## config.mk

```make
export PLATFORM = ihp-sg13g2
export DESIGN_NAME = bus_xfer_ctrl
export DESIGN_NICKNAME = d
export VERILOG_FILES = /design/src/rtl/bus_xfer_ctrl.sv
export SDC_FILE = /design/constraint.sdc
export NUM_CORES = 1
export LEC_CHECK = 0
export BUFFER_PORTS_ARGS = -buffer_cell sg13g2_buf_2
export CORE_MARGIN = 20
export CORE_UTILIZATION = 28
export DETAILED_ROUTE_END_ITERATION = 7
export GPL_TIMING_DRIVEN = 0
export MAX_ROUTING_LAYER = Metal4
export PLACE_DENSITY = 0.48
export RECOVER_POWER = 50
export SYNTH_ARGS = -nofsm -noshare
export SYNTH_HDL_FRONTEND = slang
export SYNTH_SLANG_ARGS = --single-unit
```

## constraint.sdc

```tcl
create_clock -name clock -period 1.1 [get_ports clock]
set_input_delay 0.22 -clock clock [delete_from_list [all_inputs] [get_ports clock]]
set_output_delay 0.22 -clock clock [all_outputs]
set_load 0.1 [all_outputs]
```

## src/rtl/bus_xfer_ctrl.sv

```systemverilog
// Bus-master sequencer for the shared tri-state register bus.
// Runs one register-to-register (or immediate-to-register) transfer at a time.
// Each transfer drives the bus for one settle cycle and then strobes the
// destination's write enable for one cycle.
//
// state | meaning
// ------+---------------------------------------------------------------
// IDLE  | ready for a request, all strobes low
// DRIVE | source (register or immediate) drives the bus, bus settles
// WRITE | source still drives, destination write enable high
module bus_xfer_ctrl #(
  parameter int N_REGS = 8,
  parameter int IDX_W  = 3,
  parameter int WIDTH  = 8
) (
  input  logic              clock,
  input  logic              reset_n,
  input  logic              req_valid,
  output logic              req_ready,
  input  logic [IDX_W-1:0]  req_src,
  input  logic [IDX_W-1:0]  req_dst,
  input  logic              req_imm_en,
  input  logic [WIDTH-1:0]  req_imm,
  output logic [N_REGS-1:0] out_en,
  output logic [N_REGS-1:0] write_en,
  output logic              bus_oe,
  output logic [WIDTH-1:0]  bus_out,
  input  logic [WIDTH-1:0]  bus_in,
  output logic [WIDTH-1:0]  last_data,
  output logic              done,
  output logic              err
);

  typedef enum logic [1:0] {IDLE, DRIVE, WRITE} state_t;

  // One bit wider than the index so N_REGS = 2**IDX_W still compares correctly.
  localparam logic [IDX_W:0]    IDX_LIM = (IDX_W + 1)'(N_REGS);
  localparam logic [N_REGS-1:0] ONE     = N_REGS'(1);

  state_t           state;
  logic [IDX_W-1:0] dst_q;
  logic             dst_ok;
  logic             src_ok;
  logic             legal;

  // Range check of the incoming request; the source index does not matter
  // when the immediate drives the bus.
  always_comb begin
    dst_ok = ({1'b0, req_dst} < IDX_LIM);
    src_ok = ({1'b0, req_src} < IDX_LIM);
    legal  = dst_ok && (req_imm_en || src_ok);
  end

  // Transfer sequencer; every output is a register so strobes never glitch
  // from the request inputs. Drive strobes are decided at acceptance and
  // held, so request fields are never looked at again.
  always_ff @(posedge clock or negedge reset_n) begin
    if (!reset_n) begin
      state     <= IDLE;
      dst_q     <= '0;
      req_ready <= 1'b1;
      out_en    <= '0;
      write_en  <= '0;
      bus_oe    <= 1'b0;
      bus_out   <= '0;
      last_data <= '0;
      done      <= 1'b0;
      err       <= 1'b0;
    end else begin
      done <= 1'b0;
      err  <= 1'b0;
      case (state)
        IDLE: begin
          if (req_valid) begin
            if (legal) begin
              state     <= DRIVE;
              req_ready <= 1'b0;
              dst_q     <= req_dst;
              if (req_imm_en) begin
                bus_oe  <= 1'b1;
                bus_out <= req_imm;
              end else begin
                out_en  <= ONE << req_src;
              end
            end else begin
              err <= 1'b1;
            end
          end
        end
        DRIVE: begin
          state    <= WRITE;
          write_en <= ONE << dst_q;
        end
        WRITE: begin
          state     <= IDLE;
          out_en    <= '0;
          write_en  <= '0;
          bus_oe    <= 1'b0;
          bus_out   <= '0;
          last_data <= bus_in;
          done      <= 1'b1;
          req_ready <= 1'b1;
        end
        default: begin
          state     <= IDLE;
          out_en    <= '0;
          write_en  <= '0;
          bus_oe    <= 1'b0;
          bus_out   <= '0;
          req_ready <= 1'b1;
        end
      endcase
    end
  end

endmodule

```

# After elaboration in Yosys (flattened, before gate mapping)
# Index checks and enable logic that the tools add are counted.
[word_totals]
regBits = 40
elab_cells = 37
out_inout_bits = 36
inputBits = 26
[classes]
bitwise_logic = 1
reduce_logical = 5
n_eq_ne = 5
muxes = 15
shift = 2
[ops]
columns = ["op", "n"]
rows = [
  ["$pmux W8 S2", 3],
  ["$mux W8", 4],
  ["$shl A1 B3 Y8 const A", 2],
  ["$ne A2 B2 Y1 const B", 3],
  ["$reduce_and A3 Y1", 2],
  ["$mux W1", 4],
  ["$pmux W1 S2", 2],
  ["$pmux W2 S2", 1],
  ["$reduce_and A2 Y1", 2],
  ["$eq A2 B1 Y1 const B", 1],
  ["$eq A2 B2 Y1 const B", 1],
  ["$logic_not A2 Y1", 1],
  ["$mux W2", 1],
  ["$not A1 Y1", 1],
]

# Logic depth before layout (Yosys ltp)
# Gate-level depths: netlist of the first run.
[depth]
word_depth = 4
depth_mapped = 5
depth_no_buf = 3

# Worst setup path before layout of the first run
# No wires, ideal clock.
[synth_path]
path_kind = "register to register"
startpoint = "reg state[0]"
endpoint = "reg dst_q[1]"
arrival_ns = 0.680
required_ns = 0.978
path_buffers = 1
slack_ns = 0.298
period_less_slack_ns = 0.802
setup_time_ns = 0.122
stages_incl_launch_ff = 5
path_cell_list = "dfrbpq_1 > buf_8 > nand2b_2 > nor2_2 > mux2_1"
[synth_via]
elab_chain_len = 2
[synth_lines]
columns = ["element", "line_no", "source"]
rows = [
  ["start, declared", "40", "state_t state;"],
  ["start signal, assigned", "59", "state <= IDLE;"],
  ["start signal, assigned", "76", "state <= DRIVE;"],
  ["start signal, assigned", "91", "state <= WRITE;"],
  ["$logic_not A2 Y1", "72", "case (state)"],
  ["$reduce_and A2 Y1 (no source line)", "n/a", ""],
  ["end signal, assigned", "78", "dst_q <= req_dst;"],
  ["end, declared", "41", "logic [IDX_W-1:0] dst_q;"],
]
# No other way between the ends.
# A chain may end at the register's enable or synchronous reset.

# Worst setup path in the final report of the first run
[layout_path]
startpoint = "reg state[0]"
endpoint = "reg last_data[3]"
[layout_via]
elab_chain_len = 1
[layout_lines]
columns = ["element", "line_no", "source"]
rows = [
  ["$eq A2 B2 Y1", "72", ""],
  ["end signal, assigned", "100", "last_data <= bus_in;"],
  ["end, declared", "29", "output logic [WIDTH-1:0] last_data,"],
]
# No other way between the ends.

==> PnR_summary.wiki, run 1 <==
{| class="wikitable"
! Metric !! Value
|-
| Reg2reg path depth || 6
|-
| Yosys warning total || 1
|-
| Most Crowded Layer GR || Metal2
|-
| Clock Skews || 3.47 ps
|-
| Vias in the first global route || 1527
|-
| Basic-gate share of the synthesized area counting and, or, nand and nor cells || 0.165
|-
| Post-Syn Instances || 148
|-
| Final nets || 260
|-
| Number of rows created at floorplan || 26
|-
| FF+latch count, synth || 40
|-
| Period utilisation layout || 0.902
|-
| Number of nets with antenna violations after routing || 0
|-
| Worst skew pair latency || 230 ps
|-
| Number of max-fanout violations in the final report || 0
|-
| Register-to-register path setup slack || 110 ps
|-
| Most common library cell in the layout ignoring fill and taps || buf_2
|-
| Achievable clock frequency || 1.01 GHz
|-
| Antenna violations before repair || 0
|-
| Detailed placement HPWL || 5280 um
|-
| Die ar. || 20900 um2
|-
| Count of input and output buffers || 60
|-
| Metal4 routed WL || 0 um
|-
| Total wire length after detailed routing || 6710 um
|-
| Starting density of the core || 0.299
|-
| Power per unit of standard cell area || 1150 nW/um2
|-
| TritonCTS clock tree || done
|-
| Post-Synthesis Cell Area || 3060 um2
|-
| Area added between synthesis and finish || 24.9%
|-
| First-pass iteration count of the detailed router || 2
|-
| Proportion of synthesized area in mux cells || 0.0651
|-
| Largest driver fanout on the critical path || 8
|-
| CTS buffer count || 9
|-
| Combinational family with the most area after synthesis || simple AND/OR/NAND/NOR gates
|-
| H-tree levels || 3
|-
| Highest-count cells in the layout ignoring fill and taps || buf_2, dfrbpq_1, buf_1
|-
| Number of remaining DRC errors || 0
|-
| Gpl congestion || 0.657
|-
| Pins over their slew limit || 0
|-
| Area of the multi-input gates || 982 um2
|-
| Residual overflow from global routing || 0
|-
| Final-layout fill cell count || 668
|-
| Xor and xnor fraction of the mapped netlist area || 0
|-
| Share of the yosys chip area belonging to registers || 0.639
|-
| Average routed wire per standard cell || 28.9 um
|-
| Core box area || 10200 um2
|-
| Worst slew margin relative to its limit || 0.826
|-
| Compound-cell area share of the yosys netlist || 0.0911
|-
| Data required time at the worst endpoint || 1210 ps
|-
| Number of buffers on the longest clock path || 2
|-
| Status || finished, final reports clean
|-
| Critical path launch point type || register
|-
| Wire length of the first global-routing pass || 10600 um
|-
| Placed cells || 223
|-
| Syn Area/Cell || 20.7 um2
|-
| Crit Path Category || reg -> reg
|-
| Starting DRC count in detailed routing || 35
|-
| Horizontal die dimension || 145 um
|-
| Critical register-to-register path endpoint || last_data[3]$_DFFE_PN0P_
|-
| Die H || 145 um
|-
| Metal2 track demand over resource in global routing || 0.120
|-
| Worst IR Drop VDD || 7.03 mV
|-
| Number of sinks handled by clock tree synthesis || 40
|-
| Synthesized net count || 174
|-
| Placed cell areas || 3720 um2
|-
| Number of violations of the max-capacitance limit || 0
|-
| End of the critical path || last_data[3]$_DFFE_PN0P_
|-
| Layout Cells excl Fill || 232
|-
| Count of inserted antenna diode cells || 0
|-
| Average via count per standard cell || 5.58
|-
| Post-route Metal2 wirelength || 3750 um
|-
| Fraction of final layout cells sized beyond drive strength 1 || 0.272
|-
| Metal3 Wirelength || 2960 um
|-
| Final design area excluding fillers || 3830 um2
|-
| Seq. cell area || 1960 um2
|-
| Critical path capture point type || register
|-
| Metal4 demand-to-capacity share in global routing || 0
|-
| Number of top-level pins || 62
|-
| Vias || 1295
|-
| Transition time at the pin with the least slew margin || 435 ps
|-
| Clock period minus worst slack || 992 ps
|-
| Global routing usage on Metal3 || 0.0731
|-
| Min-delay src || req_imm[2]
|-
| Root buffer selected by CTS || buf_4
|-
| RSZ-0062 raised after global routing || false
|-
| Setup violators final || 0
|-
| Total routing usage reported by global routing || 0.0652
|-
| Reg clk slew, reported paths || 40 ps
|-
| Launching instance or port of the critical path || state[0]$_DFFE_PN0P_
|-
| Number of hold violations in the final report || 0
|-
| Largest net degree at the start of global routing || 9
|-
| Reg2Reg Launch Point || state[0]$_DFFE_PN0P_
|-
| Worst endpoint data arrival time || 1110 ps
|-
| Tapcells || 0
|-
| Leak || 415 nW
|-
| Yosys cell types || 24
|-
| HP Class || in -> reg
|}
-- per-stage QoR --
| step | util | hold WS [ps] | TNS (ps) | setup slack [ps] | total power, mW |
|---|---|---|---|---|---|
| final | 0.374 | 164 | 0 | 108 | 4.42 |
| after global routing | 0.374 | 144 | 0 | 28.0 | 4.59 |
| after CTS | 0.376 | 152 | 0 | 41.6 | 4.49 |
| after floorplan | - | 317 | 0 | 298 | 3.51 |
| after global placement | 0.353 | 285 | 0 | 108 | 3.83 |
| after detailed placement | 0.363 | 288 | -666 | -65.0 | 3.85 |
-- timing repair --
| action | in CTS | in global routing |
|---|---|---|
| gates resized for setup | 1 | 2 |
| gates cloned | 0 | 0 |
| endpoints found under the setup margin | 8 | 14 |
| hold buffers | 0 | 0 |
| setup buffers | 0 | 0 |
-- cell families (layout without fill, tap and decap cells) --
family / after synthesis / in the layout
other cells: 1 / 1
simple gates: 56 / 56
compound gates: 27 / 27
mux: 11 / 11
flops: 40 / 40
buf+inv: 13 / 97
-- sequential cells by signal, summed over array words and instances (netlist names) --
register / cells
bus_out: 8
last_data: 8
out_en: 8
write_en: 8
dst_q: 3
state: 2
bus_oe: 1
done: 1
req_ready: 1
-- area by class of cell --
class,instances,area share
Buffer,9,0.0232
Sequential cell,40,0.512
Tie cell,1,0.00190
Timing Repair Buffer,75,0.166
Clock buffer,9,0.0341
Multi-Input combinational cell,94,0.257
Inverter,4,0.00569
-- how the worst min path moves through the flow --
stage / end / cells past startpoint
finish: bus_out[2]$_DFFE_PN0P_ / 3
global route: bus_out[0]$_DFFE_PN0P_ / 3
CTS: bus_out[0]$_DFFE_PN0P_ / 3
detailed placement: bus_oe$_DFFE_PN0P_ / 2
global placement: bus_oe$_DFFE_PN0P_ / 2
floorplan: bus_oe$_DFFE_PN0P_ / 0
-- synthesized netlist by cell type (all sizes together) --
cell    instances  area, um2
nand3b          2       25.4
inv             4       21.8
nor3            4       36.3
nand2          13       94.3
a21o            8        102
a22oi           3       32.5
dfrbpq         40       1960
nor4            2       21.8
mux2           11        200
nand2b          3       32.7
nor2            8       61.7
a21oi          16        145
or2             1       9.07
or3             1       12.7
nand4           1       10.9
nor2b           7       63.5
nand3          12        109
and4            2       29.0
buf             9       90.7
tielo           1       7.26
-- critical path, stage by stage (launching register included) --
cell and delay [ps]:
dfrbpq_1 190, buf_8 80, buf_1 130, nor2b_1 80, buf_2 100, buf_4 120
mux2_1 170
-- layer usage --
layer | share of wire | up-vias
Metal5 | 0 | -
Metal1 | - | 709
Metal2 | 0.56 | 586
Metal4 | 0 | 0
Metal3 | 0.44 | 0
-- power by group --
group / total (mW) / switching, mW / internal [mW]
combinational: 1.37 / 1.06 / 0.307
clock: 0.630 / 0.330 / 0.300
sequential: 2.42 / 0.0958 / 2.32
total: 4.42 / 1.49 / 2.93
No activity file was read; power rests on OpenSTA's default activity.
==> run 2: changes to the inputs <==
--- a/config.mk
+++ b/config.mk
@@ -11,7 +11,7 @@
 export DETAILED_ROUTE_END_ITERATION = 7
 export GPL_TIMING_DRIVEN = 0
 export MAX_ROUTING_LAYER = Metal4
-export PLACE_DENSITY = 0.48
+export PLACE_DENSITY = 0.51
 export RECOVER_POWER = 50
 export SYNTH_ARGS = -nofsm -noshare
 export SYNTH_HDL_FRONTEND = slang
==> run 2 against run 1 <==
Against the previous run:
- global-route usage rose by 0.059 points
- sequential share of layout area decreased by 0.12 points
- clock power fell by 3.2%
- non-clock buffer count unchanged
- largest power group unchanged
- via count is 1.9% higher
- final cell count stayed put
- sequential power hardly changed
- clock skew about the same
- sequential cell count unchanged
- core utilization increased by 0.089 points
- register-to-register slack got worse by 20 ps
- die area unchanged
==> PnR_summary.wiki, run 2 (same netlist as run 1, synthesis figures left out) <==
{| class="wikitable"
! Metric !! Value
|-
| Clock Skews || 3.38 ps (-0.0983 ps)
|-
| Starting DRC count in detailed routing || 52 (+49%)
|-
| Worst IR Drop VDD || 12.6 mV (+80%)
|-
| Vias in the first global route || 1519 (-0.52%)
|-
| Worst hold slack across all endpoints || 163 ps (-0.848 ps)
|-
| Leak || 415 nW (about the same)
|-
| Area added between synthesis and finish || 25.2%
|-
| Relative contribution of sequential cells to total power || 0.549 (about the same)
|-
| Worst slew margin relative to its limit || 0.827 (+0.000890)
|-
| Number of top-level pins || 62 (unchanged)
|-
| Largest driver fanout on the critical path || 8 (unchanged)
|-
| Reg2reg path depth || 5 (-1)
|-
| Number of nets with antenna violations after routing || 0 (unchanged)
|-
| WHS Path Cells || 3 (unchanged)
|-
| Highest-count cells in the layout ignoring fill and taps || buf_2, dfrbpq_1, buf_1
|-
| Setup TNS || 0 ps (unchanged)
|-
| First-pass iteration count of the detailed router || 4 (+2)
|-
| Number of buffers on the longest clock path || 2 (unchanged)
|-
| Setup violators final || 0 (unchanged)
|-
| Average via count per standard cell || 5.69 (+1.9%)
|-
| Die ar. || 20900 um2 (unchanged)
|-
| Clock period minus worst slack || 1010 ps (+19.9 ps)
|-
| Average routed wire per standard cell || 29.0 um (+0.16%)
|-
| Core box area || 10200 um2 (unchanged)
|-
| Gate power share || 0.313 (+0.003)
|-
| Root buffer selected by CTS || buf_4
|-
| Die H || 145 um (unchanged)
|-
| CP Cell Sequence || buf_8 -> buf_2 -> nand2b_2 -> nor2_2 -> mux2_1
|-
| Number of sinks handled by clock tree synthesis || 40 (unchanged)
|-
| Gpl congestion || 0.689 (+4.9%)
|-
| Launching instance or port of the critical path || state[0]$_DFFE_PN0P_
|-
| Residual overflow from global routing || 0 (unchanged)
|-
| Number of hold violations in the final report || 0 (unchanged)
|-
| HP Class || in -> reg
|-
| Status || finished, final reports clean
|-
| Count of input and output buffers || 60 (unchanged)
|-
| Number of violations of the max-capacitance limit || 0 (unchanged)
|-
| Most common library cell in the layout ignoring fill and taps || buf_2
|-
| Count of inserted antenna diode cells || 0 (unchanged)
|-
| Sw Pwr || 1.47 mW (-0.76%)
|-
| Critical path launch point type || register
|-
| Power share of the clock group || 0.138 (-0.005)
|-
| Antenna violations before repair || 0 (unchanged)
|-
| Horizontal die dimension || 145 um (unchanged)
|-
| Total wire length after detailed routing || 6720 um (+0.16%)
|-
| Reg2Reg Launch Point || state[0]$_DFFE_PN0P_
|-
| Detailed placement HPWL || 5360 um (+1.5%)
|-
| Reg clk slew, reported paths || 40 ps (about the same)
|-
| Vias || 1320 (+1.9%)
|-
| Metal4 routed WL || 35 um (+35 um)
|-
| Starting density of the core || 0.299 (unchanged)
|-
| RSZ-0062 raised after global routing || false
|-
| Power per unit of standard cell area || 1150 nW/um2 (-0.43%)
|-
| Tapcells || 0 (unchanged)
|-
| Worst-path cell with the longest stage delay || dfrbpq_1
|-
| Final nets || 260 (unchanged)
|-
| TritonCTS clock tree || done
|-
| Crit Path Category || reg -> reg
|-
| Number of rows created at floorplan || 26 (unchanged)
|-
| H-tree levels || 3 (unchanged)
|-
| Metal3 Wirelength || 3020 um (+2.1%)
|-
| Achievable clock frequency || 0.988 GHz (-2.0%)
|-
| Cell-internal power || 2.93 mW (about the same)
|-
| Data required time at the worst endpoint || 1210 ps (about the same)
|-
| Worst skew pair latency || 220 ps (about the same)
|-
| Post-CTS Setup Bufs || 0 (unchanged)
|-
| Switching power share of the total || 0.334 (-0.00190)
|-
| Min-delay src || req_imm[1]
|-
| Period utilisation layout || 0.920 (+0.0181)
|-
| Max stage delay on crit path || 200 ps (about the same)
|-
| Number of remaining DRC errors || 0 (unchanged)
|-
| CTS buffer count || 9 (unchanged)
|-
| Fraction of final layout cells sized beyond drive strength 1 || 0.302 (+0.0302)
|-
| Critical path capture point type || register
|-
| Total routing usage reported by global routing || 0.0658 (+0.000591)
|-
| Largest net degree at the start of global routing || 9 (unchanged)
|-
| Wire length of the first global-routing pass || 10600 um (+0.55%)
|-
| Worst endpoint data arrival time || 1120 ps (about the same)
|-
| Transition time at the pin with the least slew margin || 433 ps (-2.23 ps)
|-
| Post-route Metal2 wirelength || 3660 um (-2.3%)
|-
| Number of max-fanout violations in the final report || 0 (unchanged)
|-
| Pins over their slew limit || 0 (unchanged)
|}
run 2: critical path: cells and delay by family, from the launching register on:
family	cells	cell delay, ps
buffers and inverters	2	190
DFF	1	200
muxes	1	180
and+or+nand+nor	2	330
run 2: what timing repair did:
| action | 4_1_cts | 5_1_grt |
|---|---|---|
| setup endpoints to repair | 10 | 20 |
| hold buffers | 0 | 0 |
| gates resized for setup | 2 | 2 |
| pin swaps | 0 | 0 |
| cloned | 0 | 0 |
run 2: metrics by stage:
stage / worst slack (ps) / instance area [um2] / util / power (mW) / cells
after CTS: 9.08 / 3850 / 0.376 / 4.47 / 232
after global placement: 111 / 3610 / 0.353 / 3.83 / 208
after detailed placement: -23.3 / 3720 / 0.363 / 3.85 / 223
after floorplan: 298 / 3060 / - / 3.51 / 148
final: 87.9 / 3840 / 0.375 / 4.41 / 232
after global routing: 16.8 / 3840 / 0.375 / 4.57 / 232
run 2: worst paths after layout:
check                                          end  slack [ps]
setup / recovery              dst_q[2]$_DFFE_PN0P_          90
hold / removal              bus_out[1]$_DFFE_PN0P_         160
setup reg to reg              dst_q[2]$_DFFE_PN0P_          90
hold reg to reg                 bus_oe$_DFFE_PN0P_         290
max in group asynchronous       bus_oe$_DFFE_PN0P_         270
min in group asynchronous  write_en[2]$_DFFE_PN0N_         450
run 2: cell type report:
class | count | area, um2
buffer | 9 | 90.7
clock buffer | 9 | 131
sequential | 40 | 1960
inverter | 4 | 21.8
timing repair buffer | 75 | 640
tie | 1 | 7.26
fill | 667 | 6400
multi-input combinational | 94 | 985
run 2: per-layer routing:
layer	vias to the layer above	track usage	share of wire
Metal4	0	0	0.0052
Metal1	716	-	-
Metal3	9	0.0752	0.45
Metal2	595	0.119	0.55
Metal5	-	-	0
run 2: power groups by stage:
stage	sequential [mW]	combinational [mW]	clock, mW
final	2.42	1.38	0.610
after global routing	2.44	1.45	0.684
after CTS	2.42	1.41	0.634
after detailed placement	2.45	1.40	0
after global placement	2.44	1.38	0
after floorplan	3.21	0.294	0
